[src/rtl/dphy_32b_demap.sv]
// rtl/dphy_32b_demap.sv - 32-bit packet word to D-PHY lane byte demapper
//
// Purpose: accepts 32-bit packet words (byte [7:0] earliest) and spreads the
// byte stream across DATA_LANES byte lanes, stream byte k going to lane
// (k mod DATA_LANES). An 8-byte in-order buffer decouples the input word rate
// from the output beat rate.
//
// Ports:
//   byte_clk_i    - byte clock, the only clock
//   rst_n_i       - asynchronous active-low reset
//   word_data_i   - input packet word, bits [7:0] are the earliest byte
//   valid_i       - word_data_i valid
//   ready_o       - block can accept a word this cycle
//   last_i        - current word is the final word of the packet
//   last_bytes_i  - valid bytes in the last word (0 means 4)
//   lane_data_o   - lane i byte on bits [8*i+7:8*i]
//   lane_valid_o  - per-lane byte valid
//   eop_o         - current beat is the final beat of the packet
//   ready_i       - downstream accepts the current beat

module dphy_32b_demap #(
  parameter int DATA_LANES = 4
) (
  input  logic                      byte_clk_i,
  input  logic                      rst_n_i,
  input  logic [31:0]               word_data_i,
  input  logic                      valid_i,
  output logic                      ready_o,
  input  logic                      last_i,
  input  logic [1:0]                last_bytes_i,
  output logic [DATA_LANES*8-1:0]   lane_data_o,
  output logic [DATA_LANES-1:0]     lane_valid_o,
  output logic                      eop_o,
  input  logic                      ready_i
);

  typedef enum logic [1:0] {
    IDLE  = 2'd0,
    DATA  = 2'd1,
    FLUSH = 2'd2
  } state_t;

  localparam bit         SUPPORTED = (DATA_LANES >= 1) && (DATA_LANES <= 4);
  localparam logic [3:0] LANES     = 4'(DATA_LANES);

  state_t     state_q, state_d;
  logic [7:0] buf_q [8];
  logic [7:0] buf_d [8];
  logic [3:0] count_q, count_d;

  logic       beat;
  logic       in_xfer;
  logic       out_xfer;
  logic [3:0] nvalid;
  logic [3:0] push_n;
  logic [3:0] pop_n;
  logic [3:0] base;

  // Everything below is decoded from registered state, so the presented beat
  // cannot change while ready_i is low: in DATA a push only appends behind the
  // bytes on the lanes, and no push is possible in FLUSH.
  assign ready_o  = SUPPORTED && (state_q != FLUSH) && (count_q <= 4'd4);
  assign beat     = SUPPORTED &&
                    ((count_q >= LANES) || ((state_q == FLUSH) && (count_q != 4'd0)));
  assign nvalid   = !beat ? 4'd0 : ((count_q >= LANES) ? LANES : count_q);
  assign eop_o    = beat && (state_q == FLUSH) && (count_q <= LANES);
  assign in_xfer  = valid_i && ready_o;
  assign out_xfer = beat && ready_i;
  assign pop_n    = out_xfer ? nvalid : 4'd0;

  always_comb begin
    push_n = 4'd0;
    if (in_xfer) begin
      if (last_i && (last_bytes_i != 2'd0)) push_n = {2'b00, last_bytes_i};
      else                                  push_n = 4'd4;
    end
  end

  // Lane outputs: the oldest min(count, DATA_LANES) bytes; unused lanes zero.
  always_comb begin
    lane_data_o  = '0;
    lane_valid_o = '0;
    for (int i = 0; i < DATA_LANES; i++) begin
      if (4'(i) < nvalid) begin
        lane_valid_o[i]        = 1'b1;
        lane_data_o[i*8 +: 8]  = buf_q[3'(i)];
      end
    end
  end

  // Buffer update: shift out the popped bytes, then append the pushed bytes
  // right behind what remains. The ready_o limit of count <= 4 guarantees the
  // appended bytes always fit in the 8 entries.
  always_comb begin
    base = count_q - pop_n;
    for (int j = 0; j < 8; j++) begin
      if ((4'(j) + pop_n) < count_q) buf_d[j] = buf_q[3'(j + int'(pop_n))];
      else                           buf_d[j] = 8'h00;
    end
    for (int k = 0; k < 4; k++) begin
      if (4'(k) < push_n) buf_d[3'(base + 4'(k))] = word_data_i[k*8 +: 8];
    end
  end

  assign count_d = count_q + push_n - pop_n;

  always_comb begin
    state_d = state_q;
    case (state_q)
      IDLE:    if (in_xfer) state_d = last_i ? FLUSH : DATA;
      DATA:    if (in_xfer && last_i) state_d = FLUSH;
      FLUSH:   if (out_xfer && eop_o) state_d = IDLE;
      default: state_d = IDLE;
    endcase
  end

  always_ff @(posedge byte_clk_i or negedge rst_n_i) begin
    if (!rst_n_i) begin
      state_q <= IDLE;
      count_q <= 4'd0;
      for (int j = 0; j < 8; j++) buf_q[j] <= 8'h00;
    end else begin
      state_q <= state_d;
      count_q <= count_d;
      for (int j = 0; j < 8; j++) buf_q[j] <= buf_d[j];
    end
  end

endmodule
[config.mk]
export PLATFORM = ihp-sg13g2
export DESIGN_NAME = dphy_32b_demap
export DESIGN_NICKNAME = d
export VERILOG_FILES = /design/src/rtl/dphy_32b_demap.sv
export SDC_FILE = /design/constraint.sdc
export NUM_CORES = 1
export LEC_CHECK = 0
export BUFFER_PORTS_ARGS = -buffer_cell sg13g2_buf_2
export CAP_MARGIN = 0
export CORE_UTILIZATION = 34
export CTS_BUF_LIST = sg13g2_buf_8 sg13g2_buf_16
export DETAILED_ROUTE_END_ITERATION = 6
export PLACE_DENSITY_LB_ADDON = 0.05
export SLEW_MARGIN = 40
export SYNTH_ARGS = -nofsm -noshare
export SYNTH_HDL_FRONTEND = slang
export SYNTH_SLANG_ARGS = --single-unit
export TNS_END_PERCENT = 100
[constraint.sdc]
create_clock -name byte_clk_i -period 4.5 [get_ports byte_clk_i]
set_clock_uncertainty 0.15 [all_clocks]
set_input_delay 0.9 -clock byte_clk_i [delete_from_list [all_inputs] [get_ports byte_clk_i]]
set_output_delay 0.9 -clock byte_clk_i [all_outputs]
set_load 0.02 [all_outputs]
[ihp-sg13g2_excerpts/config.mk]
# From ihp-sg13g2/config.mk (excerpt)
# A value set with ?= is a default, which the design's own settings replace.
export DONT_USE_CELLS += \
sg13g2_lgcp_1 \
sg13g2_sighold \
sg13g2_slgcp_1 \
sg13g2_dfrbp_2
export IO_PLACER_V ?= Metal2
export IO_PLACER_H ?= Metal3
export CORE_MARGIN ?= 17.5
export PLACE_DENSITY ?= 0.65
export MIN_ROUTING_LAYER    ?= Metal2
export MAX_ROUTING_LAYER    ?= Metal5
[ihp-sg13g2_excerpts/tech.lef]
# From ihp-sg13g2/lef/sg13g2_tech.lef (excerpt)
LAYER Metal2
  TYPE ROUTING ;
  DIRECTION VERTICAL ;
  PITCH 0.48 ;
  WIDTH 0.20 ;
END Metal2
LAYER Metal3
  TYPE ROUTING ;
  DIRECTION HORIZONTAL ;
  PITCH 0.42 ;
  WIDTH 0.20 ;
END Metal3
LAYER Metal4
  TYPE ROUTING ;
  DIRECTION VERTICAL ;
  PITCH 0.48 ;
  WIDTH 0.20 ;
END Metal4
LAYER Metal5
  TYPE ROUTING ;
  DIRECTION HORIZONTAL ;
  PITCH 0.42 ;
  WIDTH 0.20 ;
END Metal5
# From ihp-sg13g2/lef/sg13g2_stdcell.lef (excerpt)
SITE CoreSite
  CLASS CORE ;
  SIZE 0.48 BY 3.78 ;
END CoreSite
[ihp-sg13g2_excerpts/setRC.tcl]
# From ihp-sg13g2/setRC.tcl (excerpt)
# Resistance in kohm and capacitance in pF, per um of wire. Final timing uses extracted values instead.
set_layer_rc -layer Metal2 -resistance 2.53519E-03 -capacitance 1.69121E-04
set_layer_rc -layer Metal3 -resistance 1.54329E-03 -capacitance 1.82832E-04
set_layer_rc -layer Metal4 -resistance 6.31424E-04 -capacitance 1.66454E-04
set_layer_rc -layer Metal5 -resistance 6.84051E-04 -capacitance 8.57431E-05
set_wire_rc -signal -resistance 2.07259E-03 -capacitance 1.73072E-04
set_wire_rc -clock -resistance 2.48603E-03 -capacitance 1.44812E-04
[ihp-sg13g2_excerpts/cells.lib]
/* Parts of the Liberty data used for synthesis and timing (excerpt, values as in the source).
   Cells: for some kinds of gate, the type with the most total area after synthesis (run 1). Some
   cells of the worst setup path after layout (run 1) are included. Some of that path's arcs have
   their delay table, with only the index points near the path's slews and loads. Everything else is
   left out. */
/* ihp-sg13g2/lib/sg13g2_stdcell_typ_1p20V_25C.lib */
library (sg13g2_stdcell_typ_1p20V_25C) {
  delay_model : table_lookup;
  capacitive_load_unit (1,pf);
  leakage_power_unit : "1pW";
  time_unit : "1ns";
  voltage_unit : "1V";
  nom_temperature : 25;
  nom_voltage : 1.2;
  operating_conditions (sg13g2_stdcell_typ_1p20V_25C) {
    process : 1;
    temperature : 25;
    voltage : 1.2;
  }
  lu_table_template (TIMING_DELAY_7x7ds1) {
    variable_1 : input_net_transition;
    variable_2 : total_output_net_capacitance;
  }
  cell (sg13g2_a221oi_1) {
    area : 14.5152;
    cell_leakage_power : 157.856;
    pin (Y) {
      direction : "output";
      function : "!((A1*A2)+(B1*B2)+C1)";
      max_capacitance : 0.3;
    }
    pin (A1) {
      direction : "input";
      capacitance : 0.00296655;
    }
    pin (A2) {
      direction : "input";
      capacitance : 0.00300247;
    }
    pin (B1) {
      direction : "input";
      capacitance : 0.00292453;
    }
    pin (B2) {
      direction : "input";
      capacitance : 0.00302059;
    }
    pin (C1) {
      direction : "input";
      capacitance : 0.0028559;
    }
  }
  cell (sg13g2_and2_1) {
    area : 9.072;
    pin (X) {
      direction : "output";
      function : "(A*B)";
      max_capacitance : 0.3;
      timing () {
        related_pin : "B";
        timing_sense : positive_unate;
        timing_type : combinational;
        cell_rise (TIMING_DELAY_7x7ds1) {
          index_1 ("0.0966, 0.174");
          index_2 ("0.001, 0.0234");
          values ( \
            "0.101782, 0.171414", \
            "0.12286, 0.19369" \
          );
        }
      }
    }
    pin (A) {
      direction : "input";
      capacitance : 0.00254256;
    }
    pin (B) {
      direction : "input";
      capacitance : 0.00253612;
    }
  }
  cell (sg13g2_buf_1) {
    area : 7.2576;
    pin (X) {
      direction : "output";
      function : "A";
      max_capacitance : 0.3;
      timing () {
        related_pin : "A";
        timing_sense : positive_unate;
        timing_type : combinational;
        cell_rise (TIMING_DELAY_7x7ds1) {
          index_1 ("0.3294, 0.6408, 1.263");
          index_2 ("0.0234, 0.039");
          values ( \
            "0.202704, 0.246186", \
            "0.249008, 0.292117", \
            "0.315172, 0.358203" \
          );
        }
      }
    }
    pin (A) {
      direction : "input";
      capacitance : 0.00226339;
    }
  }
  cell (sg13g2_buf_2) {
    area : 9.072;
    pin (X) {
      direction : "output";
      function : "A";
      max_capacitance : 0.6;
      timing () {
        related_pin : "A";
        timing_sense : positive_unate;
        timing_type : combinational;
        cell_rise (TIMING_DELAY_7x7ds1) {
          index_1 ("0.0186, 0.0966");
          index_2 ("0.001, 0.0468");
          values ( \
            "0.0560683, 0.126202", \
            "0.0935084, 0.164723" \
          );
        }
      }
    }
    pin (A) {
      direction : "input";
      capacitance : 0.00261926;
    }
  }
  cell (sg13g2_dfrbpq_1) {
    area : 48.9888;
    cell_leakage_power : 510.516;
    pin (Q) {
      direction : "output";
      function : "IQ";
      max_capacitance : 0.3;
      timing () {
        related_pin : "CLK";
        timing_sense : non_unate;
        timing_type : rising_edge;
        cell_rise (TIMING_DELAY_7x7ds1) {
          index_1 ("0.0186, 0.0966");
          index_2 ("0.039, 0.0648");
          values ( \
            "0.264872, 0.336742", \
            "0.303134, 0.374646" \
          );
        }
      }
    }
    pin (CLK) {
      direction : "input";
      capacitance : 0.00276968;
    }
    pin (D) {
      direction : "input";
      capacitance : 0.00141962;
    }
    pin (RESET_B) {
      direction : "input";
      capacitance : 0.00508666;
    }
    ff (IQ,IQN) {
      clear : "RESET_B'";
      clocked_on : "CLK";
      next_state : "D";
    }
  }
  cell (sg13g2_nand2_1) {
    area : 7.2576;
    cell_leakage_power : 81.2456;
    pin (Y) {
      direction : "output";
      function : "!(A*B)";
      max_capacitance : 0.3;
      timing () {
        related_pin : "B";
        timing_sense : negative_unate;
        timing_type : combinational;
        cell_rise (TIMING_DELAY_7x7ds1) {
          index_1 ("0.174, 0.3294, 0.6408, 1.263");
          index_2 ("0.039, 0.0648");
          values ( \
            "0.217453, 0.29175", \
            "0.284003, 0.369849", \
            "0.384298, 0.495999", \
            "0.522651, 0.673976" \
          );
        }
      }
    }
    pin (A) {
      direction : "input";
      capacitance : 0.00288593;
    }
    pin (B) {
      direction : "input";
      capacitance : 0.00297812;
    }
  }
  cell (sg13g2_nand3b_1) {
    area : 12.7008;
    pin (Y) {
      direction : "output";
      function : "!(!A_N*B*C)";
      max_capacitance : 0.3;
      timing () {
        related_pin : "B";
        timing_sense : negative_unate;
        timing_type : combinational;
        cell_fall (TIMING_DELAY_7x7ds1) {
          index_1 ("0.0186, 0.0966, 0.174");
          index_2 ("0.039, 0.0648, 0.108");
          values ( \
            "0.285745, 0.439816, 0.697499", \
            "0.319727, 0.47418, 0.73225", \
            "0.352557, 0.507577, 0.765987" \
          );
        }
      }
    }
    pin (A_N) {
      direction : "input";
      capacitance : 0.00222256;
    }
    pin (B) {
      direction : "input";
      capacitance : 0.00297309;
    }
    pin (C) {
      direction : "input";
      capacitance : 0.00298984;
    }
  }
  cell (sg13g2_o21ai_1) {
    area : 9.072;
    cell_leakage_power : 126.64;
    pin (Y) {
      direction : "output";
      function : "!((A1+A2)*B1)";
      max_capacitance : 0.3;
    }
    pin (A1) {
      direction : "input";
      capacitance : 0.00337155;
    }
    pin (A2) {
      direction : "input";
      capacitance : 0.0033406;
    }
    pin (B1) {
      direction : "input";
      capacitance : 0.00320963;
    }
  }
}
Use of the excerpt's cells after synthesis (run 1)
{ "synth_cell_usage": {"columns": ["lib_cell", "count", "area_um2"], "rows": [
  ["dfrbpq_1", 70, 3429.2],
  ["o21ai_1", 119, 1079.6],
  ["a221oi_1", 58, 841.9],
  ["nand2_1", 67, 486.3],
  ["and2_1", 53, 480.8],
  ["buf_2", 25, 226.8],
  ["buf_1", 28, 203.2],
  ["nand3b_1", 14, 177.8],
  ["other types (27)", 384, 3949.6],
  ["all cells", 818, 10875.2]
]} }

Worst setup path after layout (run 1), arc by arc
Extracted parasitics: loads include the wires, and delays are computed at the effective capacitance, not at the whole load.
{ "layout_path_start": {"kind": "reg-to-output", "launch_clock_arrival_ns": 0.2975} }
{ "layout_path_arcs": {"columns": ["lib_cell", "arc", "edges", "wire_delay_in_ns", "input_transition_ns", "output_load_pF", "cell_delay_ns", "t_out_ns"], "rows": [
  ["dfrbpq_1", "CLK to Q", "rise to rise", 0.0000, 0.0278, 0.0416, 0.2760, 0.5736],
  ["nand3b_1", "B to Y", "rise to fall", 0.0006, 0.1738, 0.0621, 0.4896, 1.0638],
  ["nand2_1", "B to Y", "fall to rise", 0.0009, 0.5246, 0.0561, 0.4136, 1.4782],
  ["buf_1", "A to X", "rise to rise", 0.0024, 0.3304, 0.0239, 0.2040, 1.6846],
  ["and2_1", "B to X", "rise to rise", 0.0004, 0.1056, 0.0048, 0.1160, 1.8011],
  ["buf_2", "A to X", "rise to rise", 0.0001, 0.0357, 0.0230, 0.0979, 1.8990]
]} }
{ "layout_path_end": {"arrival_ns": 1.8993, "required_time_ns": 3.4500, "setup_slack_ns": 1.5507} }

==> reports/summary.txt, run 1 <==
startpoint types: flip-flop
WL Metal4: 1770 um
Yosys Warn Count: 1
# DRC: 0
Critical Path Start: count_q[1]$_DFF_PN0_
die span in x: 214 um
RR Endpoint: buf_q[40]$_DFF_PN0_
CTS Hold Bufs: 0
area grow syn2layout: 10.6%
first drt pass iteration count: 5
CP Cell Sequence: nand3b_1, nand2_1, buf_1, and2_1, buf_2
setup tns final: 0 ns
Cell Int Power: 2.15 mW
Critical Path Max Stage Delay: 0.49 ns
DRT iter0 DRCs: 636
Sw Share: 38.9%
dpl ws: 1.66 ns
placed cells: 891
Clock Tree Buf Depth: 2
Avg Cell Area, Syn: 13.3 um^2
Clock transition at path regs: 0.03 ns
CTS resizes: 0
delay-heaviest family, CP: simple AND/OR/NAND/NOR gates
cell at the slowest stage of the critical path: nand3b_1
CTS root buf: buf_8
H-Tree Level Count: 4
CTS tree: done
Yosys reg bits: 70
Initial Util: 35.0%
CP Class: reg -> out
antenna-violating nets left: 0
Ant. Diodes: 0
antenna violations before repair: 0
Hold Crit Class: reg -> reg
Worst path depth: 5
unrepaired setup endpoints after global routing: false
Tap Count: 0
Worst R2R Path Depth: 8
share of cells above drive strength 1: 11.8%
first-pass GRT wire length: 55100 um
post-layout min period: 2.95 ns
fillers: 2049
Arrival @ worst endpoint: 1.90 ns
Metal2 wire length: 17400 um
Pleak: 1240 nW
Slew @ Worst Pin: 0.683 ns
Synth Net Count: 857
Routability Congestion: 0.531
final hold violation count: 0
total power: 3.52 mW
Seq pwr share: 36.6%
FMAX: 339 MHz
max-cap violations: 0
failing checks: max-fanout violations
clock sinks: 70
Slew Limit Headroom: 72.8%
Crit. End Element: output pin
site row count: 46
largest net degree at the start of global routing: 17
setup slack after layout: 1.55 ns
Yosys cell types: 35
P_sw: 1.37 mW
I/O pin count: 77
Skew-Pair Late Insertion Delay: 0.30 ns
Pins Over Slew Limit: 0
CP max FO: 8
Non-Filler Instances: 918
per-cell routed wire length: 41.9 um
register area: 3430 um^2
final wirelength: 38500 um
Die Y: 214 um
VDD IR max: 0.00472 V
Core Box Area: 31000 um^2
WP data required: 3.45 ns
Post-Syn Area: 10900 um^2
Logic pwr share: 41.0%
via/cell ratio: 7.49
# setup viols final: 0
vias in the first global route: 6923
Vias: 6873
max-fanout violation count: 1
clock share of power: 22.4%
grt ovf: 0
final cycle utilization of the critical path: 65.5%
Cells after Synth: 818
IO buf count: 76
Die ar.: 45700 um^2
sequential share of the synthesized area: 31.5%
PwrDens: 292 nW/um^2
Most used DFF post-synth: dfrbpq_1
status: finished, violations left
post-CTS setup buffers: 0
footprint of the multi-input gates: 6350 um^2
CTS Buf Count: 17
post-DP HPWL: 31300 um
crit path to: lane_data_o[11]
Nets: 949
Worst Path Buf+Inv: 2
Critical R2R Launch: count_q[1]$_DFF_PN0_
gr usage total: 11.2%
reg2reg setup slack: 1.97 ns
Metal3 wire len: 19200 um
[cells in the final DEF, fill, tap and decap left out, types with 48 or more instances in the layout]
cell | Yosys | final
buf_2 | 25 | 76
nor2_1 | 57 | 57
nand3_1 | 48 | 48
buf_1 | 28 | 74
a221oi_1 | 58 | 58
and2_1 | 53 | 53
nand2_1 | 67 | 67
dfrbpq_1 | 70 | 70
a22oi_1 | 56 | 56
o21ai_1 | 119 | 119
inv_1 | 38 | 48
[routing by layer]
metal / part of all wire, % / vias to the layer above / track usage, %
Metal3: 50 / 288 / 20.3
Metal1: - / 3202 / -
Metal5: 0.17 / - / 0
Metal4: 4.6 / 4 / 0.511
Metal2: 45 / 3379 / 24.3
[state kept, by name, summed over array words and instances, names as in the netlist]
register / flops
buf_q: 64
count_q: 4
state_q: 2
[worst register-to-register path, stage by stage (launching register included)]
cell      delay (ns)
dfrbpq_1        0.28
nand3b_1        0.49
nand2_1         0.41
nand2_1         0.29
buf_1           0.18
buf_1           0.17
a21oi_1         0.17
o21ai_1         0.14
mux2_1          0.14
[area by class of cell]
class | count | share of cell area (%)
Sequential cell | 70 | 28.5
Timing Repair Buffer | 150 | 10.2
Clock inverter | 10 | 0.452
Inverter | 40 | 1.84
Multi-Input combinational cell | 631 | 52.8
Clock buffer | 17 | 6.23
[worst min path at each step]
stage | end | depth (start not counted) | start | slack [ns]
2_1_floorplan | state_q[0]$_DFFE_PN0P_ | 2 | state_q[1]$_DFFE_PN0P_ | 0.17
3_3_place_gp | count_q[3]$_DFF_PN0_ | 2 | count_q[2]$_DFF_PN0_ | 0.18
3_5_place_dp | count_q[3]$_DFF_PN0_ | 2 | count_q[2]$_DFF_PN0_ | 0.18
4_1_cts | count_q[3]$_DFF_PN0_ | 2 | count_q[2]$_DFF_PN0_ | 0.19
5_1_grt | count_q[3]$_DFF_PN0_ | 2 | count_q[2]$_DFF_PN0_ | 0.21
6_report | count_q[3]$_DFF_PN0_ | 2 | count_q[2]$_DFF_PN0_ | 0.19
[metrics by stage]
stage	hold slack, ns	util, %	cell area (um^2)
after global placement	0.180	36.2	11200
after CTS	0.189	38.8	12000
after global routing	0.209	38.8	12000
final	0.189	38.8	12000
after detailed placement	0.178	36.2	11200
after floorplan	0.169	-	10900
[cells in the mapped netlist (5+ instances only)]
| cell type | instances | area, um^2 |
|---|---|---|
| a21oi_1 | 31 | 281 |
| nand2_1 | 67 | 486 |
| buf_1 | 28 | 203 |
| o21ai_1 | 119 | 1080 |
| nand4_1 | 5 | 54.4 |
| or2_1 | 31 | 281 |
| a21o_1 | 12 | 152 |
| nor3_1 | 8 | 72.6 |
| nand3b_1 | 14 | 178 |
| buf_8 | 7 | 165 |
| buf_2 | 25 | 227 |
| and2_1 | 53 | 481 |
| nor2b_1 | 10 | 90.7 |
| nand2b_1 | 11 | 99.8 |
| a22oi_1 | 56 | 608 |
| buf_4 | 16 | 232 |
| a221oi_1 | 58 | 842 |
| mux2_1 | 25 | 454 |
| dfrbpq_1 | 70 | 3430 |
| inv_1 | 38 | 207 |
| nor2_1 | 57 | 414 |
| nand3_1 | 48 | 435 |
| nor2_2 | 5 | 54.4 |
[power by group through the flow]
stage | clock network, mW | logic, mW | registers, mW
after floorplan | 0 | 1.03 | 1.19
after global placement | 0 | 1.41 | 1.29
after detailed placement | 0 | 1.41 | 1.29
after CTS | 0.793 | 1.41 | 1.28
after global routing | 0.819 | 1.57 | 1.30
final | 0.788 | 1.44 | 1.29
[kinds of logic after synthesis]
logic type | count (synthesis) | share of synthesized area (%)
buffers and inverters | 117 | 10.1
and+or+nand+nor | 328 | 26.7
xor gates and xnor gates | 2 | 0.267
muxes | 25 | 4.17
AOI/OAI and AO/OA | 276 | 27.2
DFF | 70 | 31.5
Note: power is estimated with default switching activity, not from simulation.
==> run 2, diff against run 1 <==
==> constraint.sdc (replaced) <==
create_clock -name byte_clk_i -period 2.47 [get_ports byte_clk_i]
set_clock_uncertainty 0.15 [all_clocks]
set_input_delay 0.494 -clock byte_clk_i [delete_from_list [all_inputs] [get_ports byte_clk_i]]
set_output_delay 0.494 -clock byte_clk_i [all_outputs]
set_load 0.02 [all_outputs]
==> run 2 against run 1 <==
Effect of this change:
- the flow still finishes with violations (max-fanout violations)
- non-clock buffer count increased by 23
- largest cell class unchanged
- critical path type unchanged
- critical path depth grew 2
- via count increased by 1.4%
- register-to-register slack worse by 1.6 ns
==> reports/summary.txt, run 2 (same netlist as run 1, synthesis figures left out) <==
VDD IR max: 0.0399 V (+740%)
Routability Congestion: 0.535 (+0.85%)
Clock transition at path regs: 0.03 ns (about the same)
Slew @ Worst Pin: 0.590 ns (-0.0928 ns)
FMAX: 437 MHz
largest net degree at the start of global routing: 17 (unchanged)
Slew Limit Headroom: 76.5% (+3.7 points)
antenna-violating nets left: 0 (unchanged)
grt ovf: 0 (unchanged)
CTS Buf Count: 17 (unchanged)
H-Tree Level Count: 4 (unchanged)
CTS Hold Bufs: 0 (unchanged)
final hold violation count: 0 (unchanged)
Die Y: 214 um (unchanged)
Core Box Area: 31000 um^2 (unchanged)
final cycle utilization of the critical path: 92.7%
# DRC: 0 (unchanged)
Hold Crit Class: reg -> reg
total power: 6.44 mW (+83%)
GRT Max-Usage Layer: Metal2
Metal2 wire length: 17000 um (-2.6%)
Die ar.: 45700 um^2 (unchanged)
Skew-Pair Late Insertion Delay: 0.30 ns (about the same)
GR Layer Usage Metal4: 0.212% (-0.30 points)
CTS root buf: buf_8
Critical Path Start: count_q[2]$_DFF_PN0_
Arrival @ worst endpoint: 1.64 ns (-0.26 ns)
via/cell ratio: 7.40 (-1.1%)
PwrDens: 527 nW/um^2 (+80%)
max-fanout violation count: 1 (unchanged)
clock sinks: 70 (unchanged)
I/O pin count: 77 (unchanged)
Worst R2R Path Depth: 10 (+2)
Tap Count: 0 (unchanged)
Largest register FFs: 64 (unchanged)
CTS resizes: 0 (unchanged)
Clock Tree Buf Depth: 2 (unchanged)
share of cells above drive strength 1: 12.3% (+0.56 points)
DRT iter0 DRCs: 541 (-15%)
Nets: 972 (+2.4%)
hold path endpoint: state_q[0]$_DFFE_PN0P_
fillers: 2045 (-0.20%)
CP Class: reg -> out
per-cell routed wire length: 40.2 um (-4.0%)
vias in the first global route: 6835 (-1.3%)
min-delay src: state_q[1]$_DFFE_PN0P_
final wirelength: 37900 um (-1.6%)
# setup viols final: 0 (unchanged)
Metal2 Track Usage GR: 24.5% (+0.15 points)
Ant. Diodes: 0 (unchanged)
Crit. End Element: output pin
post-DP HPWL: 31700 um (+1.1%)
antenna violations before repair: 0 (unchanged)
GR Util Metal3: 19.7% (-0.63 points)
Regs by FF count: buf_q: 64 flops, count_q: 4 flops, state_q: 2 flops
die span in x: 214 um (unchanged)
WL Metal4: 1890 um (+7.0%)
unrepaired setup endpoints after global routing: false
IO buf count: 76 (unchanged)
Pins Over Slew Limit: 0 (unchanged)
commonest non-fill, non-tap cell in the layout: o21ai_1
Critical R2R Launch: count_q[2]$_DFF_PN0_
CP max FO: 8 (unchanged)
hold depth: 1 (-1)
max-cap violations: 0 (unchanged)
reg2reg setup slack: 0.37 ns (-1.60 ns)
post-CTS setup buffers: 0 (unchanged)
status: finished, violations left
area grow syn2layout: 12.4%
Metal3 wire len: 18700 um (-2.7%)
Vias: 6966 (+1.4%)
most frequent cells in the layout: o21ai_1 (119), buf_1 (89), buf_2 (83), dfrbpq_1 (70), nand2_1 (67)
first drt pass iteration count: 5 (unchanged)
Initial Util: 35.0% (unchanged)
Largest Register: buf_q
WP data required: 1.83 ns (-1.62 ns)
RR Endpoint: buf_q[11]$_DFF_PN0_
CTS tree: done
post-layout min period: 2.29 ns
site row count: 46 (unchanged)
gr usage total: 11.0% (-0.18 points)
startpoint types: flip-flop
setup tns final: 0 ns (unchanged)
first-pass GRT wire length: 54200 um (-1.5%)
failing checks: max-fanout violations
Pleak: 1220 nW (-0.92%)
-- run 2: cell count changes in the layout (fill, tap and decap cells not counted), sizes merged --
cell,delta
buf,+23
-- run 2: worst max-delay path, cell delays in order, from the launching register on --
cell and delay, ns:
dfrbpq_1 0.25, nor2_2 0.22, inv_2 0.12, buf_1 0.18, a21o_1 0.17, buf_1 0.18, and2_1 0.12, buf_2 0.10
-- run 2: power breakdown --
| part | switching [mW] | internal [mW] |
|---|---|---|
| clock | 0.456 | 0.981 |
| combinational | 1.74 | 0.918 |
| sequential | 0.306 | 2.04 |
| total | 2.50 | 3.94 |
-- run 2: per-layer routing --
layer / vias to the layer above / part of all wire [%]
Metal1: 3250 / -
Metal4: 24 / 5.0
Metal2: 3367 / 45
Metal3: 325 / 49
Metal5: - / 0.77
-- run 2: how the worst max path moves through the flow --
stage	endpoint	slack, ns	depth (start not counted)
6_report	lane_data_o[16]	0.18	7
5_1_grt	lane_data_o[16]	0.04	7
4_1_cts	lane_data_o[16]	0.16	7
3_5_place_dp	buf_q[16]$_DFF_PN0_	0.34	10
3_3_place_gp	buf_q[11]$_DFF_PN0_	0.39	9
2_1_floorplan	buf_q[21]$_DFF_PN0_	0.81	8
-- run 2: cell type report --
cell class,count,area [um^2],area share (%)
clock buffers,17,749,6.13
clock inverters,10,54.4,0.445
inverters,40,221,1.81
multi-input cells,631,6350,52.0
flip-flops and latches,70,3430,28.1
repair buffers,173,1410,11.6
-- run 2: per-stage QoR --
step	setup WS (ns)	std cells	util [%]	hold slack, ns	cell area [um^2]
after floorplan	0.806	818	-	0.169	10900
final	0.181	941	39.4	0.194	12200
after CTS	0.159	941	39.4	0.188	12200
after global placement	0.392	914	36.8	0.174	11400
after detailed placement	0.344	914	36.8	0.178	11400
after global routing	0.0439	941	39.4	0.207	12200
==> run 3, diff against run 2 <==
==> constraint.sdc (replaced) <==
create_clock -name byte_clk_i -period 2.5 [get_ports byte_clk_i]
set_clock_uncertainty 0.15 [all_clocks]
set_input_delay 0.5 -clock byte_clk_i [delete_from_list [all_inputs] [get_ports byte_clk_i]]
set_output_delay 0.5 -clock byte_clk_i [all_outputs]
set_load 0.02 [all_outputs]
==> run 3 against run 2 <==
Effect of this change:
- the flow still finishes with violations (max-fanout violations)
- largest power group unchanged
- power is 1.5% lower
- first-iteration DRC count decreased by 4.8%
- largest cell class unchanged
- global-route usage increased by 0.15 points
- clock power fell by 3%
- combinational power hardly changed
- wire length is 0.19% lower
- hold slack worse by 0.0075 ns
- final area is 0.18% higher
- sequential share of layout area about the same
- sequential power about the same
- die area stayed put
- critical path type unchanged
- cell count is 0.21% higher
==> reports/summary.txt, run 3 (same netlist as run 1, synthesis figures left out) <==
WL Metal4: 1860 um (-1.3%)
Worst R2R Path Depth: 9 (-1)
max-fanout violation count: 1 (unchanged)
Slew @ Worst Pin: 0.651 ns (+0.0607 ns)
clock share of power: 22.1% (-0.2 points)
P_sw: 2.45 mW (-1.9%)
CP Cell Sequence: buf_1, and2_1, a21o_1, buf_1, and2_1, buf_2
Pleak: 1220 nW (-0.20%)
Critical Path Start: count_q[1]$_DFF_PN0_
Ant. Diodes: 0 (unchanged)
PwrDens: 518 nW/um^2 (-1.7%)
RR Endpoint: buf_q[20]$_DFF_PN0_
first-pass GRT wire length: 55000 um (+1.3%)
Metal3 wire len: 18800 um (+0.40%)
gr usage total: 11.2% (+0.15 points)
post-DP HPWL: 31500 um (-0.45%)
placed cells: 916 (+0.22%)
Clock Tree Buf Depth: 2 (unchanged)
FMAX: 441 MHz
post-CTS setup buffers: 0 (unchanged)
final hold violation count: 0 (unchanged)
Skew-Pair Late Insertion Delay: 0.30 ns (about the same)
Regs by FF count: buf_q: 64 flops, count_q: 4 flops, state_q: 2 flops
Sw Share: 38.7% (-0.15 points)
final cycle utilization of the critical path: 90.7%
unrepaired setup endpoints after global routing: false
IO buf count: 76 (unchanged)
Non-Filler Instances: 943 (+0.21%)
post-layout min period: 2.27 ns
site row count: 46 (unchanged)
Die ar.: 45700 um^2 (unchanged)
Routability Congestion: 0.539 (+0.75%)
Logic pwr share: 41.5% (+0.2 points)
CP max FO: 8 (unchanged)
# DRC: 0 (unchanged)
Pins Over Slew Limit: 0 (unchanged)
commonest non-fill, non-tap cell in the layout: o21ai_1
I/O pin count: 77 (unchanged)
Hold Crit Class: reg -> reg
setup slack after layout: 0.233 ns (+0.0515 ns)
Largest Register: buf_q
VDD IR max: 0.00790 V (-80%)
Slew Limit Headroom: 74.0% (-2.4 points)
final wirelength: 37800 um (-0.19%)
failing checks: max-fanout violations
Worst Path Buf+Inv: 3 (-1)
Tap Count: 0 (unchanged)
grt ovf: 0 (unchanged)
min-delay src: state_q[1]$_DFFE_PN0P_
top sig layer: Metal5
Crit. End Element: output pin
fillers: 2056 (+0.54%)
DRT iter0 DRCs: 515 (-4.8%)
clock sinks: 70 (unchanged)
Seq pwr share: 36.4% (about the same)
startpoint types: flip-flop
Die Y: 214 um (unchanged)
per-cell routed wire length: 40.1 um (-0.40%)
setup tns final: 0 ns (unchanged)
Nets: 974 (+0.21%)
dpl ws: 0.263 ns (-0.0807 ns)
first drt pass iteration count: 5 (unchanged)
Clock transition at path regs: 0.03 ns (about the same)
area grow syn2layout: 12.6%
cell at the slowest stage of the critical path: dfrbpq_1
status: finished, violations left
Metal2 wire length: 16900 um (-0.49%)
share of cells above drive strength 1: 12.2% (-0.13 points)
Critical Path Max Stage Delay: 0.24 ns (about the same)
H-Tree Level Count: 4 (unchanged)
die span in x: 214 um (unchanged)
Largest register FFs: 64 (unchanged)
CTS Buf Count: 17 (unchanged)
hold depth: 1 (unchanged)
Critical R2R Launch: count_q[0]$_DFF_PN0_
Initial Util: 35.0% (unchanged)
CTS Hold Bufs: 0 (unchanged)
total power: 6.34 mW (-1.5%)
CTS resizes: 0 (unchanged)
Vias: 6874 (-1.3%)
delay-heaviest family, CP: buffers and inverters
hold path endpoint: state_q[0]$_DFFE_PN0P_
via/cell ratio: 7.29 (-1.5%)
WP data required: 1.85 ns (+0.02 ns)
vias in the first global route: 6963 (+1.9%)
Core Box Area: 31000 um^2 (unchanged)
CTS root buf: buf_8
most frequent cells in the layout: o21ai_1 (119), buf_1 (92), buf_2 (82), dfrbpq_1 (70), nand2_1 (67)
antenna violations before repair: 0 (unchanged)
max-cap violations: 0 (unchanged)
Cell Int Power: 3.89 mW (-1.3%)
Arrival @ worst endpoint: 1.62 ns (-0.02 ns)
antenna-violating nets left: 0 (unchanged)
largest net degree at the start of global routing: 17 (unchanged)
# setup viols final: 0 (unchanged)
reg2reg setup slack: 0.42 ns (+0.05 ns)
CP Class: reg -> out
CTS tree: done
run 3: cell count changes in the layout (fill, tap and decap cells not counted):
| cell | previous run | this run |
|---|---|---|
| buf_8 | 1 | 2 |
| buf_1 | 89 | 92 |
| buf_2 | 83 | 82 |
| buf_4 | 1 | 0 |
run 3: cell type report:
class | count | area [um^2] | area share [%]
sequential | 70 | 3430 | 28.0
multi-input combinational | 631 | 6350 | 51.9
timing repair buffer | 175 | 1440 | 11.7
clock inverter | 10 | 54.4 | 0.445
clock buffer | 17 | 749 | 6.12
inverter | 40 | 221 | 1.81
run 3: how the worst max path moves through the flow:
stage	to	cells after the start	slack (ns)
finish	lane_data_o[22]	6	0.23
global route	lane_data_o[17]	6	0.10
CTS	lane_data_o[22]	6	0.22
detailed placement	buf_q[16]$_DFF_PN0_	8	0.26
global placement	buf_q[23]$_DFF_PN0_	8	0.31
floorplan	buf_q[21]$_DFF_PN0_	8	0.83
run 3: power groups by stage:
stage                     logic [mW]  registers (mW)  clock network, mW
after floorplan                 1.85            2.15                  0
after global placement          2.57            2.32                  0
after detailed placement        2.56            2.32                  0
after CTS                       2.57            2.30               1.42
after global routing            2.86            2.35               1.47
final                           2.63            2.31               1.40
run 3: routing by layer:
layer	GRT usage (%)	vias up
Metal5	0.270	-
Metal2	24.3	3338
Metal1	-	3246
Metal4	0.395	6
Metal3	20.0	284
run 3: per-stage QoR:
step | cell area [um^2] | util (%) | hold slack, ns
finish | 12200 | 39.4 | 0.186
global placement | 11400 | 36.8 | 0.183
floorplan | 10900 | - | 0.169
detailed placement | 11400 | 36.8 | 0.179
global route | 12200 | 39.4 | 0.217
CTS | 12200 | 39.4 | 0.187
